==> src/rtl/mem_access_stage_if.sv <==
// Data-memory req/ack bus between the MEM stage and data memory.
// The stage is the master; the memory model or SRAM wrapper is the slave.
interface mem_access_stage_if;
    logic        dmem_req;
    logic        dmem_we;
    logic [31:0] dmem_addr;
    logic [3:0]  dmem_be;
    logic [31:0] dmem_wdata;
    logic        dmem_ack;
    logic [31:0] dmem_rdata;

    modport master (
        output dmem_req, dmem_we, dmem_addr, dmem_be, dmem_wdata,
        input  dmem_ack, dmem_rdata
    );

    modport slave (
        input  dmem_req, dmem_we, dmem_addr, dmem_be, dmem_wdata,
        output dmem_ack, dmem_rdata
    );
endinterface

==> src/rtl/mem_access_stage.sv <==
// MEM-stage load/store unit: req/ack data-memory access with timeout abort.
// Optional MEM_MISALIGN_TRAP_EN faults misaligned half/word ops without a bus access.
module mem_access_stage #(
    parameter int unsigned TIMEOUT = 16
) (
    input  logic        clk,
    input  logic        rst_n,
    input  logic [1:0]  WB_X,
    input  logic        MemRead_X,
    input  logic        MemWrite_X,
    input  logic [1:0]  MemSize_X,
    input  logic        MemUnsigned_X,
    input  logic [31:0] ALUOut_X,
    input  logic [31:0] WriteData_X,
    input  logic [4:0]  WriteReg_X,
    output logic [1:0]  WB_M,
    output logic [31:0] ReadData_M,
    output logic [31:0] ALUOut_M,
    output logic [4:0]  WriteReg_M,
    output logic        Stall_M,
    output logic        Fault_M,
    mem_access_stage_if.master dmem
);

    typedef enum logic [1:0] {
        S_IDLE,
        S_REQ,
        S_DONE
    } state_t;

    state_t      r_state;
    logic [7:0]  r_cnt;
    logic        r_fault;
    logic [31:0] r_rdata;

    logic        w_mem;
    logic        w_st;
    logic [1:0]  w_a;
    logic        w_mis;
    logic [3:0]  w_be;
    logic [31:0] w_wdata;
    logic [7:0]  w_byte;
    logic [15:0] w_half;
    logic [31:0] w_ld;
    logic [7:0]  w_cnt_nx;

    assign w_mem    = MemRead_X | MemWrite_X;
    assign w_st     = MemWrite_X;
    assign w_a      = ALUOut_X[1:0];
    assign w_cnt_nx = r_cnt + 8'd1;

`ifdef MEM_MISALIGN_TRAP_EN
    assign w_mis = ((MemSize_X == 2'b01) & w_a[0]) |
                   (MemSize_X[1] & (w_a != 2'b00));
`else
    assign w_mis = 1'b0;
`endif

    // Loads always enable all lanes; the lane is picked on return.
    always_comb begin
        w_be    = 4'b1111;
        w_wdata = WriteData_X;
        if (w_st) begin
            unique case (MemSize_X)
                2'b00: begin
                    w_be    = 4'b0001 << w_a;
                    w_wdata = {4{WriteData_X[7:0]}};
                end
                2'b01: begin
                    w_be    = w_a[1] ? 4'b1100 : 4'b0011;
                    w_wdata = {2{WriteData_X[15:0]}};
                end
                default: begin
                    w_be    = 4'b1111;
                    w_wdata = WriteData_X;
                end
            endcase
        end
    end

    always_comb begin
        unique case (w_a)
            2'b00:   w_byte = dmem.dmem_rdata[7:0];
            2'b01:   w_byte = dmem.dmem_rdata[15:8];
            2'b10:   w_byte = dmem.dmem_rdata[23:16];
            default: w_byte = dmem.dmem_rdata[31:24];
        endcase
        w_half = w_a[1] ? dmem.dmem_rdata[31:16] : dmem.dmem_rdata[15:0];
        unique case (MemSize_X)
            2'b00:   w_ld = {{24{~MemUnsigned_X & w_byte[7]}}, w_byte};
            2'b01:   w_ld = {{16{~MemUnsigned_X & w_half[15]}}, w_half};
            default: w_ld = dmem.dmem_rdata;
        endcase
    end

    always_ff @(posedge clk or negedge rst_n) begin
        if (!rst_n) begin
            r_state         <= S_IDLE;
            r_cnt           <= 8'd0;
            r_fault         <= 1'b0;
            r_rdata         <= 32'd0;
            dmem.dmem_req   <= 1'b0;
            dmem.dmem_we    <= 1'b0;
            dmem.dmem_addr  <= 32'd0;
            dmem.dmem_be    <= 4'd0;
            dmem.dmem_wdata <= 32'd0;
        end else begin
            unique case (r_state)
                S_IDLE: begin
                    if (w_mem) begin
                        if (w_mis) begin
                            r_fault <= 1'b1;
                            r_rdata <= 32'd0;
                            r_state <= S_DONE;
                        end else begin
                            dmem.dmem_req   <= 1'b1;
                            dmem.dmem_we    <= w_st;
                            dmem.dmem_addr  <= {ALUOut_X[31:2], 2'b00};
                            dmem.dmem_be    <= w_be;
                            dmem.dmem_wdata <= w_wdata;
                            r_cnt           <= 8'd0;
                            r_state         <= S_REQ;
                        end
                    end
                end
                S_REQ: begin
                    r_cnt <= w_cnt_nx;
                    if (dmem.dmem_ack) begin
                        r_rdata       <= w_st ? 32'd0 : w_ld;
                        dmem.dmem_req <= 1'b0;
                        dmem.dmem_we  <= 1'b0;
                        r_state       <= S_DONE;
                    end else if (w_cnt_nx == 8'(TIMEOUT)) begin
                        r_rdata       <= 32'd0;
                        r_fault       <= 1'b1;
                        dmem.dmem_req <= 1'b0;
                        dmem.dmem_we  <= 1'b0;
                        r_state       <= S_DONE;
                    end
                end
                S_DONE: begin
                    r_cnt   <= 8'd0;
                    r_fault <= 1'b0;
                    r_state <= S_IDLE;
                end
                default: r_state <= S_IDLE;
            endcase
        end
    end

    assign ALUOut_M   = ALUOut_X;
    assign WriteReg_M = WriteReg_X;

    always_comb begin
        WB_M       = WB_X;
        ReadData_M = 32'd0;
        Stall_M    = 1'b0;
        Fault_M    = 1'b0;
        unique case (r_state)
            S_IDLE: begin
                if (w_mem) begin
                    Stall_M = 1'b1;
                    WB_M    = 2'b00;
                end
            end
            S_REQ: begin
                Stall_M = 1'b1;
                WB_M    = 2'b00;
            end
            S_DONE: begin
                ReadData_M = r_rdata;
                WB_M       = r_fault ? 2'b00 : WB_X;
                Fault_M    = r_fault;
            end
            default: ;
        endcase
    end

endmodule

==> src/flat_wrapper.sv <==
// flat-port wrapper written by rule: the top's interface ports become plain ports
module mem_access_stage_flat 
#(
    parameter int unsigned TIMEOUT = 16
)
  (clk, rst_n, WB_X, MemRead_X, MemWrite_X, MemSize_X, MemUnsigned_X, ALUOut_X, WriteData_X, WriteReg_X, WB_M, ReadData_M, ALUOut_M, WriteReg_M, Stall_M, Fault_M, dmem_dmem_req, dmem_dmem_we, dmem_dmem_addr, dmem_dmem_be, dmem_dmem_wdata, dmem_dmem_ack, dmem_dmem_rdata);
  mem_access_stage_if dmem_i ();
  input  logic clk;
  input  logic rst_n;
  input  logic [1:0] WB_X;
  input  logic MemRead_X;
  input  logic MemWrite_X;
  input  logic [1:0] MemSize_X;
  input  logic MemUnsigned_X;
  input  logic [31:0] ALUOut_X;
  input  logic [31:0] WriteData_X;
  input  logic [4:0] WriteReg_X;
  output logic [1:0] WB_M;
  output logic [31:0] ReadData_M;
  output logic [31:0] ALUOut_M;
  output logic [4:0] WriteReg_M;
  output logic Stall_M;
  output logic Fault_M;
  output wire logic [$bits(dmem_i.dmem_req)-1:0] dmem_dmem_req;
  output wire logic [$bits(dmem_i.dmem_we)-1:0] dmem_dmem_we;
  output wire logic [$bits(dmem_i.dmem_addr)-1:0] dmem_dmem_addr;
  output wire logic [$bits(dmem_i.dmem_be)-1:0] dmem_dmem_be;
  output wire logic [$bits(dmem_i.dmem_wdata)-1:0] dmem_dmem_wdata;
  input wire logic [$bits(dmem_i.dmem_ack)-1:0] dmem_dmem_ack;
  input wire logic [$bits(dmem_i.dmem_rdata)-1:0] dmem_dmem_rdata;
  assign dmem_dmem_req = dmem_i.dmem_req;
  assign dmem_dmem_we = dmem_i.dmem_we;
  assign dmem_dmem_addr = dmem_i.dmem_addr;
  assign dmem_dmem_be = dmem_i.dmem_be;
  assign dmem_dmem_wdata = dmem_i.dmem_wdata;
  assign dmem_i.dmem_ack = dmem_dmem_ack;
  assign dmem_i.dmem_rdata = dmem_dmem_rdata;
  mem_access_stage #(.TIMEOUT(TIMEOUT)) u_core (.clk(clk), .rst_n(rst_n), .WB_X(WB_X), .MemRead_X(MemRead_X), .MemWrite_X(MemWrite_X), .MemSize_X(MemSize_X), .MemUnsigned_X(MemUnsigned_X), .ALUOut_X(ALUOut_X), .WriteData_X(WriteData_X), .WriteReg_X(WriteReg_X), .WB_M(WB_M), .ReadData_M(ReadData_M), .ALUOut_M(ALUOut_M), .WriteReg_M(WriteReg_M), .Stall_M(Stall_M), .Fault_M(Fault_M), .dmem(dmem_i));
endmodule
==> config.mk <==
export PLATFORM = asap7
export DESIGN_NAME = mem_access_stage_flat
export DESIGN_NICKNAME = d
export VERILOG_FILES = /design/src/rtl/mem_access_stage_if.sv /design/src/rtl/mem_access_stage.sv /design/src/flat_wrapper.sv
export SDC_FILE = /design/constraint.sdc
export NUM_CORES = 1
export LEC_CHECK = 0
export ABC_CLOCK_PERIOD_IN_PS = 220
export BUFFER_PORTS_ARGS = -buffer_cell BUFx2_ASAP7_75t_R
export CORE_ASPECT_RATIO = 0.75
export CORE_MARGIN = 3
export CORE_UTILIZATION = 52
export CORNER = BC
export DETAILED_ROUTE_END_ITERATION = 16
export PLACE_DENSITY_LB_ADDON = 0.3
export RECOVER_POWER = 100
export SYNTH_ARGS = -nofsm -noshare
export SYNTH_HDL_FRONTEND = slang
export SYNTH_SLANG_ARGS = --single-unit
==> constraint.sdc <==
# times in ps, capacitances in fF
create_clock -name clk -period 220 [get_ports clk]
set_clock_uncertainty 20 [all_clocks]
set_input_delay 0 -clock clk [delete_from_list [all_inputs] [get_ports clk]]
set_output_delay 0 -clock clk [all_outputs]
set_load 5 [all_outputs]
Yosys cells after proc, flatten, opt, wreduce, memory -nomap -nowiden
Cells that the tools add are included.
{"block": "classes", "addsub": 1, "n_eq_ne": 10, "n_shift": 1, "muxes": 33, "bitwise": 4, "reduce_logical": 13}
{"op": "32-bit 2-to-1 mux", "count": 5}
{"op": "32-bit one-hot mux with 2 select lines", "count": 2}
{"op": "8-bit one-hot mux with 3 select lines", "count": 2}
{"op": "16-bit 2-to-1 mux", "count": 1}
{"op": "2-bit 2-to-1 mux", "count": 5}
{"op": "8-bit by 1-bit adder with 8-bit output, second input constant", "count": 1}
{"op": "8-bit by 5-bit equality test with 1-bit output, second input constant", "count": 1}
{"op": "1-bit 2-to-1 mux", "count": 8}
{"op": "4-bit 2-to-1 mux", "count": 2}
{"op": "8-bit 2-to-1 mux", "count": 1}
{"op": "1-bit one-hot mux with 2 select lines", "count": 4}
{"op": "4-bit one-hot mux with 2 select lines", "count": 1}
{"op": "2-bit AND reduction", "count": 4}
{"op": "2-bit by 1-bit equality test with 1-bit output, second input constant", "count": 3}
{"op": "2-bit logical NOT", "count": 3}
{"op": "2-bit one-hot mux with 3 select lines", "count": 1}
{"op": "3-bit AND reduction", "count": 2}
{"op": "2-bit nonzero test", "count": 3}
{"op": "2-bit equality test, second input constant", "count": 2}
{"op": "2-bit by 1-bit != test with 1-bit output, second input constant", "count": 2}
{"op": "2-bit one-hot mux with 2 select lines", "count": 1}
{"op": "1-bit by 2-bit << shifter with 4-bit output, first input constant", "count": 1}
{"op": "3-bit by 2-bit != test with 1-bit output, second input constant", "count": 1}
{"op": "3-bit nonzero test", "count": 1}
{"op": "other kinds (4)", "count": 5}
{"block": "totals", "register_bits": 111, "inputBits": 111}

Depth between registers and ports, before layout
Gate-level depths: netlist of run 1.
{"block": "logic_depth", "depth_word": 6, "depth_mapped": 7, "ltp_nobuf": 5}

Worst setup path after synthesis of run 1
OpenSTA, ideal clock, no wires.
{"block": "synth_path", "kind": "reg-to-reg", "from": "reg u_core.r_cnt[4]", "to": "reg u_core.r_rdata[9]", "setup_time_ps": 5.7, "t_arrival_ps": 178.9, "required_time_ps": 194.3, "path_slack_ps": 15.4, "stages_incl_launch_ff": 7, "synth_period_minus_slack_ps": 204.6, "path_cell_list": "DFFASRHQNx1 > AND4x1 > AND4x2 > NOR2x2 > OR2x6 > BUFx2 > AO221x2"}
{"block": "synth_via", "elab_chain_len": 4}
{"item": "start: declaration", "line_no": "mem_access_stage.sv:32", "rtl": "logic [7:0] r_cnt;"}
{"item": "start signal: assignment", "line_no": "mem_access_stage.sv:127", "rtl": "r_cnt <= w_cnt_nx;"}
{"item": "8-bit by 1-bit adder with 8-bit output", "line_no": "mem_access_stage.sv:50", "rtl": "assign w_cnt_nx = r_cnt + 8'd1;"}
{"item": "8-bit by 5-bit equality test with 1-bit output", "line_no": "mem_access_stage.sv:133", "rtl": "end else if (w_cnt_nx == 8'(TIMEOUT)) begin"}
{"item": "2-bit nonzero test (no source line)"}
{"item": "2-bit AND reduction (no source line)"}
{"item": "end signal: assignment", "line_no": "mem_access_stage.sv:129", "rtl": "r_rdata <= w_st ? 32'd0 : w_ld;"}
{"item": "end: declaration", "line_no": "mem_access_stage.sv:34", "rtl": "logic [31:0] r_rdata;"}
No other way between the ends.
A chain may end at the register's enable or synchronous reset.

Worst setup path in the final report of run 1
{"block": "layout_path", "from": "reg u_core.r_state[0]", "to": "reg u_core.r_rdata[9]"}
{"block": "layout_via", "elab_chain_len": 2}
{"item": "start: declaration", "line_no": "mem_access_stage.sv:31", "rtl": "state_t r_state;"}
{"item": "start signal: assignment", "line_no": "mem_access_stage.sv:98", "rtl": "r_state <= S_IDLE;"}
{"item": "start signal: assignment", "line_no": "mem_access_stage.sv:114", "rtl": "r_state <= S_DONE;"}
{"item": "start signal: assignment", "line_no": "mem_access_stage.sv:122", "rtl": "r_state <= S_REQ;"}
{"item": "2-bit by 1-bit equality test with 1-bit output", "line_no": "mem_access_stage.sv:108", "rtl": "unique case (r_state)"}
{"item": "2-bit AND reduction (no source line)"}
No other way between the ends.

==> impl_metrics.json, run 1 <==
{
  "crit_type": "reg -> reg",
  "gr-usage-m2_pct": 19.9,
  "nets": 1598,
  "rsz0062_at_grt": "yes",
  "cts_max_level": 3,
  "track_usage_pct": 10.0,
  "cp_max_fo": 12,
  "port_buffers": 241,
  "ant_nets": 0,
  "cts_tree": "built",
  "wl_m3_um": 2090,
  "syn_area_per_cell_um2": 0.131,
  "worst_slack_ps": -4.22,
  "placed_area_um2": 112,
  "placeableCoreArea_um2": 168,
  "yosys_warnings": 1,
  "io_pins": 254,
  "postLayoutCellArea_um2": 150,
  "violations": "negative setup slack",
  "fin_crit_ps": 224,
  "areaGrowthSynthToFinish_pct": 65.8,
  "cts_root_buf": "BUFx4",
  "tightest_slew_ps": 99.5,
  "cp_data_required_time_ps": 240,
  "via_count": 11261,
  "clkTransAtPathRegs_ps": 26,
  "synth_cells": 692,
  "die_height_um": 17.4,
  "syn_area_um2": 90.6,
  "cts_buffer_depth": 2,
  "dr_wl_m4_um": 771,
  "fmax_ghz": 4.46,
  "start_util_pct": 53.9,
  "drt-m2-wl_um": 1050,
  "total_power_w": 0.00447,
  "slew_headroom_pct": 68.9,
  "seq_area_frac_synth_pct": 46.4,
  "drv_slew": 0,
  "power_density_nw_per_um2": 29700,
  "cts_buffers": 9,
  "endpoint_kind": "register",
  "drc": 0,
  "place_congestion": 0.575,
  "grtUsagem3_pct": 18.7,
  "dieArea_um2": 370,
  "fillers": 557,
  "grt_max_degree": 52,
  "m4_usage_pct": 5.67,
  "max-vdd-ir-drop_v": 0.0132,
  "via_per_inst": 7.15,
  "drt-initial-drc-count": 367,
  "ys_types": 33,
  "cap_violations": 0,
  "diodes": 0,
  "grt_overflow": 0,
  "fp.dieW_um": 21.2,
  "post_drt_wl_per_cell_um": 2.75,
  "wl_um": 4320,
  "row_count": 41,
  "drtPass1Iterations": 4,
  "placed_cells": 1067,
  "hpwl_um": 2230,
  "final_hold_viol_count": 0,
  "grt_pass1_vias": 8134,
  "final_layout_size_suffix_gt1_share_pct": 61.3,
  "finalSetupViolations": 3,
  "yosys_register_bits": 111,
  "outcome": "finished with violations",
  "arrival_ps": 244,
  "instances_no_fill": 1574,
  "busiest_layer": "M2",
  "hold_path_class": "in -> reg",
  "grt_pass1_wl_um": 4670,
  "min_period_over_period_pct": 102,
  "p_leak_nw": 78.2,
  "cp-start-kind": "register",
  "clkSinkCount": 111,
  "clkLatencyLatePin_ps": 53
}
final timing paths:
path,cells after the start,from,to,slack (ps)
setup / recovery,7,u_core.r_state[0]$_DFFE_PN0P_,u_core.r_rdata[9]$_DFFE_PN0P_,-4
hold / removal,5,MemSize_X[0],u_core.r_rdata[8]$_DFFE_PN0P_,0.3
setup reg to reg,7,u_core.r_state[0]$_DFFE_PN0P_,u_core.r_rdata[9]$_DFFE_PN0P_,-4
hold reg to reg,2,u_core.r_rdata[20]$_DFFE_PN0P_,u_core.r_rdata[20]$_DFFE_PN0P_,29
max in group asynchronous,9,rst_n,u_core.dmem.dmem_wdata[3]$_DFFE_PN0P_,83
min in group asynchronous,8,rst_n,u_core.r_rdata[9]$_DFFE_PN0P_,16
cells in the mapped netlist, drive strengths merged:
library cell  instances  share of area [%]
AND2                 71                6.9
AND3                 46                4.4
AND4                  3               0.37
AO21                124                 12
AO22                 19                2.8
AO221                 8                1.3
AO222                 7                1.4
AO32                  5               0.64
BUF                  84                7.0
DFFASRHQN           111                 46
INV                 118                5.7
NAND2                 5               0.48
NOR2                  4               0.45
OA21                 23                2.6
OA211                20                2.6
OA22                  7                1.1
OAI21                 8                1.0
OR2                   3               0.42
OR3                  21                2.0
OR4                   3               0.34
TIEHI                 1              0.048
TIELO                 1              0.048
worst max-delay path, stage by stage (launching register included):
cell and delay [ps]:
DFFASRHQNx1 53, BUFx3 19, INVx2 9, AND4x2 31, BUFx6f 19, OA21x2 19
AND3x1 21, AO221x2 18
where the power goes:
group | switching [W] | total, W | internal [W]
clock | 0.000301 | 0.000431 | 0.000130
combinational | 0.00151 | 0.00269 | 0.00117
sequential | 0.000134 | 0.00135 | 0.00122
total | 0.00195 | 0.00447 | 0.00252
layout make-up:
type / count / area, µm² / area share, %
Clock inverter: 7 / 1.40 / 0.932
Sequential cell: 111 / 42.1 / 28.0
Timing Repair Buffer: 757 / 56.2 / 37.4
Inverter: 118 / 5.22 / 3.48
Clock buffer: 9 / 0.919 / 0.612
Multi-Input combinational cell: 377 / 37.0 / 24.6
Tie cell: 113 / 4.94 / 3.29
Tap cell: 82 / 2.39 / 1.59
layout by cell type (no fill, tap or decap), types with 8 or more instances in the layout:
cell type / n
BUFx2: 727
OA21x2: 23
DFFASRHQNx1: 111
BUFx4: 9
AO22x1: 18
AND2x2: 70
AND3x1: 46
AO21x1: 123
OR3x1: 21
BUFx3: 22
TIEHIx1: 111
OAI21x1: 8
OA211x2: 20
INVx1: 115
routing by layer:
layer,up-vias,share of wire (%)
M7,-,0.093
M6,2,0.046
M5,4,9.2
M4,296,18
M3,1509,48
M2,5705,24
M1,3745,-
flip-flops by register name, summed over array words and instances (netlist names):
signal,count
u_core.dmem.dmem_addr,30
u_core.dmem.dmem_be,4
u_core.dmem.dmem_req,1
u_core.dmem.dmem_wdata,32
u_core.dmem.dmem_we,1
u_core.r_cnt,8
u_core.r_fault,1
u_core.r_rdata,32
u_core.r_state,2
through the flow:
step	setup TNS, ps	hold WS, ps	setup slack [ps]	util (%)
floorplan	0	-36.9	15.4	-
global placement	0	-19.9	16.5	66.4
detailed placement	0	-19.9	14.3	66.4
CTS	0	-43.2	2.80	77.8
global route	-27.5	-2.45	-5.75	89.4
finish	-5.57	0.318	-4.22	89.4
kinds of logic (layout without fill, tap and decap cells):
logic type / count (synthesis) / in the layout / synth area share, %
AO/OA/AOI/OAI: 221 / 221 / 25.4
buffers and inverters: 202 / 891 / 12.7
AND/OR/NAND/NOR: 156 / 156 / 15.4
flip-flops: 111 / 111 / 46.4
other: 2 / 113 / 0.0965
repair_timing:
action | CTS | global route
gates cloned | 1 | 1
hold endpoints to repair | 223 | 88
setup buffers | 4 | 2
hold buffers | 221 | 263
pin swaps | 0 | 3
endpoints found under the setup margin | 35 | 25
gates resized for setup | 7 | 11
Power figures use the tool's default switching activity.
==> run 2: changes to the inputs <==
- PLACE_DENSITY_LB_ADDON: 0.3 -> 0.25
==> impl_metrics.json, run 2 (synthesis gave the netlist of run 1 again) <==
{
  "outcome": "finished with violations",
  "violations": "negative hold slack, negative setup slack",
  "rsz0062_at_grt": "yes",
  "place_congestion": 0.576,
  "dr_wl_m4_um": 796,
  "register_area_um2": 42.1,
  "cts_root_buf": "BUFx4",
  "drt-m2-wl_um": 1030,
  "nets": 1592,
  "cap_violations": 0,
  "wl_um": 4200,
  "instances_no_fill": 1568,
  "io_pins": 254,
  "finalSetupViolations": 30,
  "cpLargestDelayFamily": "buffers and inverters",
  "hold_end": "u_core.r_rdata[10]$_DFFE_PN0P_",
  "fp.dieW_um": 21.2,
  "final_cell_mix": "720 x BUFx2, 124 x AO21x1, 115 x INVx1",
  "worst_slack_ps": -9.44,
  "start_util_pct": 53.9,
  "placed_area_um2": 112,
  "clockPowerShare_pct": 9.4,
  "cp-start-kind": "register",
  "grt_max_degree": 63,
  "areaGrowthSynthToFinish_pct": 65.2,
  "grt_overflow": 0,
  "grt_pass1_wl_um": 4730,
  "min_path_cells": 6,
  "dieArea_um2": 370,
  "fmax_ghz": 4.36,
  "drt-initial-drc-count": 421,
  "postLayoutCellArea_um2": 150,
  "cts_buffer_depth": 2,
  "timing.hold.ws_ps": -0.623,
  "clkSinkCount": 111,
  "layout_commonest_cell": "BUFx2",
  "fillers": 568,
  "placeableCoreArea_um2": 168,
  "cts_buffers": 9,
  "clkLatencyLatePin_ps": 53,
  "slew_headroom_pct": 59.6,
  "fin_crit_ps": 229,
  "max-vdd-ir-drop_v": 0.0110,
  "swShare_pct": 42.6,
  "row_count": 41,
  "via_count": 11126,
  "cp_data_required_time_ps": 248,
  "worstPathCellList": "BUFx3 > OA211x2 > BUFx10 > AND2x2 > BUFx2 > AO21x1 > BUFx2",
  "wl_m3_um": 2020,
  "final_hold_viol_count": 1,
  "tightest_slew_ps": 129,
  "p_leak_nw": 78.6,
  "hold_start": "MemUnsigned_X",
  "hpwl_um": 2240,
  "rr_startpoint": "u_core.r_state[0]$_DFFE_PN0P_",
  "min_period_over_period_pct": 104,
  "path_common_cell": "BUFx2",
  "placed_cells": 1066,
  "power_density_nw_per_um2": 30200,
  "diodes": 0,
  "via_per_inst": 7.10,
  "drv_slew": 0,
  "reg2regPathDepth": 7,
  "reg_top3": "u_core.dmem.dmem_wdata: 32 flops, u_core.r_rdata: 32 flops, u_core.dmem.dmem_addr: 30 flops",
  "path_buf_inv": 4,
  "endpoint_kind": "register",
  "p_comb_share_pct": 60.8,
  "drtPass1Iterations": 4,
  "crit_type": "reg -> reg",
  "post_drt_wl_per_cell_um": 2.68,
  "p_int_w": 0.00260,
  "clkTransAtPathRegs_ps": 26,
  "track_usage_pct": 10.1,
  "grt_pass1_vias": 8144,
  "multiInputGateArea_um2": 37.1,
  "final_layout_size_suffix_gt1_share_pct": 61.2,
  "reg2reg_to": "u_core.dmem.dmem_addr[31]$_DFFE_PN0P_",
  "ant_nets": 0,
  "p_seq_share_pct": 29.8,
  "max_stage_delay_ps": 52,
  "port_buffers": 241,
  "die_height_um": 17.4,
  "arrival_ps": 258,
  "power_switching_w": 0.00192,
  "drc": 0,
  "cp_slowest_cell": "DFFASRHQNx1",
  "r2r_setup_slack_ps": -9,
  "cp_max_fo": 30,
  "cts_tree": "built",
  "hold_path_class": "in -> reg",
  "cts_max_level": 3
}
==> run 2: through the flow <==
stage | util (%) | setup slack (ps) | setup TNS (ps) | total power (W)
detailed placement | 66.6 | 17.6 | 0 | 0.00354
floorplan | - | 15.4 | 0 | 0.00299
CTS | 77.5 | 2.93 | 0 | 0.00423
global placement | 66.6 | 18.8 | 0 | 0.00352
global route | 89.1 | -8.25 | -123 | 0.00462
finish | 89.1 | -9.44 | -69.0 | 0.00452
==> run 2: tightest hold or removal path: cells and delay by family <==
kind                   cells  cell delay (ps)
buffers and inverters      4               41
AOI/OAI and AO/OA          2               46
==> run 2: final cells by class <==
| class | instances | share of cell area, % |
|---|---|---|
| Timing Repair Buffer | 751 | 37.6 |
| Clock buffer | 11 | 0.779 |
| Multi-Input combinational cell | 377 | 24.8 |
| Inverter | 118 | 3.50 |
| Tie cell | 113 | 3.30 |
| Clock inverter | 5 | 0.341 |
| Tap cell | 82 | 1.60 |
| Sequential cell | 111 | 28.1 |
==> run 2: power by group through the flow <==
| stage | Sequential [W] | Combinational (W) | Clock, W |
|---|---|---|---|
| after floorplan | 0.00134 | 0.00165 | 0 |
| after global placement | 0.00134 | 0.00218 | 0 |
| after detailed placement | 0.00135 | 0.00219 | 0 |
| after CTS | 0.00133 | 0.00248 | 0.000416 |
| after global routing | 0.00136 | 0.00282 | 0.000439 |
| final | 0.00135 | 0.00275 | 0.000423 |
==> run 2: worst max path at each step <==
stage                                       start                                    end  slack [ps]  cells past startpoint
floorplan             u_core.r_cnt[4]$_DFFE_PN0P_          u_core.r_rdata[9]$_DFFE_PN0P_          15                      6
global placement    u_core.r_state[0]$_DFFE_PN0P_          u_core.r_rdata[9]$_DFFE_PN0P_          19                      6
detailed placement  u_core.r_state[0]$_DFFE_PN0P_         u_core.r_rdata[13]$_DFFE_PN0P_          18                      6
CTS                 u_core.r_state[0]$_DFFE_PN0P_         u_core.r_rdata[13]$_DFFE_PN0P_           3                      7
global route        u_core.r_state[0]$_DFFE_PN0P_  u_core.dmem.dmem_addr[31]$_DFFE_PN0P_          -8                      7
finish              u_core.r_state[0]$_DFFE_PN0P_  u_core.dmem.dmem_addr[31]$_DFFE_PN0P_          -9                      7
==> run 2: timing repair <==
item | CTS | global route
setup buffers | 4 | 5
pin swaps | 1 | 1
resized for setup | 8 | 16
hold buffers | 219 | 257
cloned | 1 | 1
hold endpoints to repair | 223 | 80
endpoints found under the setup margin | 35 | 71
==> run 2: metal layers <==
metal	part of all wire, %	up-vias	track usage, %
M1	-	3733	-
M2	25	5576	19.5
M3	48	1530	18.6
M4	19	283	6.18
M5	8.3	4	5.79
M6	0.048	0	0
M7	0	-	0
==> run 3: changes to the inputs <==
- CTS_BUF_LIST: not set -> BUFx4_ASAP7_75t_R BUFx8_ASAP7_75t_R
==> impl_metrics.json, run 3 (synthesis gave the netlist of run 1 again) <==
{
  "outcome": "finished with violations",
  "violations": "negative setup slack",
  "start_util_pct": 53.9,
  "nets": 1595,
  "wl_um": 4220,
  "timing.hold.ws_ps": 0.872,
  "fillers": 569,
  "fmax_ghz": 4.38,
  "final_hold_viol_count": 0,
  "cap_violations": 0,
  "post_drt_wl_per_cell_um": 2.68,
  "final_layout_size_suffix_gt1_share_pct": 61.2,
  "drt-initial-drc-count": 302,
  "row_count": 41,
  "hpwl_um": 2240,
  "p_leak_nw": 78.8,
  "grt_pass1_wl_um": 4730,
  "dieArea_um2": 370,
  "drc": 0,
  "pre_cts_ws_ps": 17.6,
  "ant_nets": 0,
  "slew_headroom_pct": 57.1,
  "via_count": 11057,
  "cts_tree": "built",
  "io_pins": 254,
  "place_congestion": 0.576,
  "power_density_nw_per_um2": 30200,
  "die_height_um": 17.4,
  "endpoint_kind": "register",
  "worst_slack_ps": -8.44,
  "grt_max_degree": 63,
  "drv_slew": 0,
  "clkSinkCount": 111,
  "fin_crit_ps": 228,
  "areaGrowthSynthToFinish_pct": 65.5,
  "max-vdd-ir-drop_v": 0.0113,
  "diodes": 0,
  "final_cell_mix": "722 x BUFx2, 124 x AO21x1, 115 x INVx1",
  "grt_pass1_vias": 8149,
  "cts_root_buf": "BUFx4",
  "cts_buffer_depth": 2,
  "tightest_slew_ps": 137,
  "clkLatencyLatePin_ps": 53,
  "cp-start-kind": "register",
  "track_usage_pct": 10.1,
  "via_per_inst": 7.04,
  "arrival_ps": 256,
  "cts_buffers": 9,
  "grt_overflow": 0,
  "clkTransAtPathRegs_ps": 24,
  "hold_path_class": "in -> reg",
  "crit_type": "reg -> reg",
  "drtPass1Iterations": 4,
  "placed_cells": 1066,
  "min_period_over_period_pct": 104,
  "placeableCoreArea_um2": 168,
  "cp_max_fo": 30,
  "cts_max_level": 3,
  "rsz0062_at_grt": "yes",
  "cp_data_required_time_ps": 248,
  "finalSetupViolations": 33,
  "reg_top3": "u_core.dmem.dmem_wdata: 32 flops, u_core.r_rdata: 32 flops, u_core.dmem.dmem_addr: 30 flops",
  "port_buffers": 241,
  "total_power_w": 0.00453,
  "fp.dieW_um": 21.2,
  "layout_commonest_cell": "BUFx2",
  "instances_no_fill": 1571
}
[run 3: cell count changes in the layout (fill, tap and decap cells not counted)]
cell | before | now
BUFx2 | 720 | 722
BUFx4 | 9 | 10
[run 3: what timing repair did]
item | 4_1_cts | 5_1_grt
hold buffers | 219 | 260
hold endpoints to repair | 223 | 82
resized for setup | 8 | 16
endpoints found under the setup margin | 35 | 70
cloned | 1 | 1
setup buffers | 4 | 5
pin swaps | 1 | 1
[run 3: path summary, 6_finish.rpt]
path,from,end,slack [ps],cells after the start
worst max-delay path,u_core.r_state[0]$_DFFE_PN0P_,u_core.dmem.dmem_addr[5]$_DFFE_PN0P_,-8,6
worst min-delay path,WriteData_X[17],u_core.dmem.dmem_wdata[17]$_DFFE_PN0P_,0.9,7
worst max register to register,u_core.r_state[0]$_DFFE_PN0P_,u_core.dmem.dmem_addr[5]$_DFFE_PN0P_,-8,6
worst min register to register,u_core.dmem.dmem_wdata[13]$_DFFE_PN0P_,u_core.dmem.dmem_wdata[13]$_DFFE_PN0P_,29,2
max in group asynchronous,rst_n,u_core.dmem.dmem_wdata[4]$_DFFE_PN0P_,123,7
min in group asynchronous,rst_n,u_core.r_rdata[28]$_DFFE_PN0P_,9,7
[run 3: through the flow]
stage	util, %	cell area (µm²)	setup TNS, ps
after floorplan	-	95.5	0
after global placement	66.6	112	0
after detailed placement	66.6	112	0
after CTS	77.5	130	0
after global routing	89.3	150	-203
final	89.3	150	-156
[run 3: critical path: stages (launching register included)]
cell and delay, ps:
DFFASRHQNx1 52, BUFx3 20, OA211x2 30, BUFx10 20, BUFx12f 24, AND2x2 20, AO21x1 16
[run 3: area by class of cell]
class / count / area, µm² / share of cell area [%]
clock buffers: 11 / 1.20 / 0.797
clock inverters: 5 / 0.510 / 0.340
inverters: 118 / 5.23 / 3.49
multi-input cells: 377 / 37.1 / 24.7
flip-flops and latches: 111 / 42.1 / 28.1
well taps: 82 / 2.39 / 1.59
tie cells: 113 / 4.94 / 3.30
repair buffers: 754 / 56.5 / 37.7
[run 3: power by group]
part / internal [W] / switching (W) / total (W)
sequential: 0.00122 / 0.000130 / 0.00135
combinational: 0.00124 / 0.00152 / 0.00275
clock: 0.000149 / 0.000278 / 0.000428
[run 3: per-layer routing]
metal	vias up	track usage [%]	wire length, µm
M1	3739	-	-
M2	5494	19.6	1020
M3	1524	18.6	2040
M4	292	6.13	804
M5	6	5.85	353
M6	2	0	0
M7	-	0	3
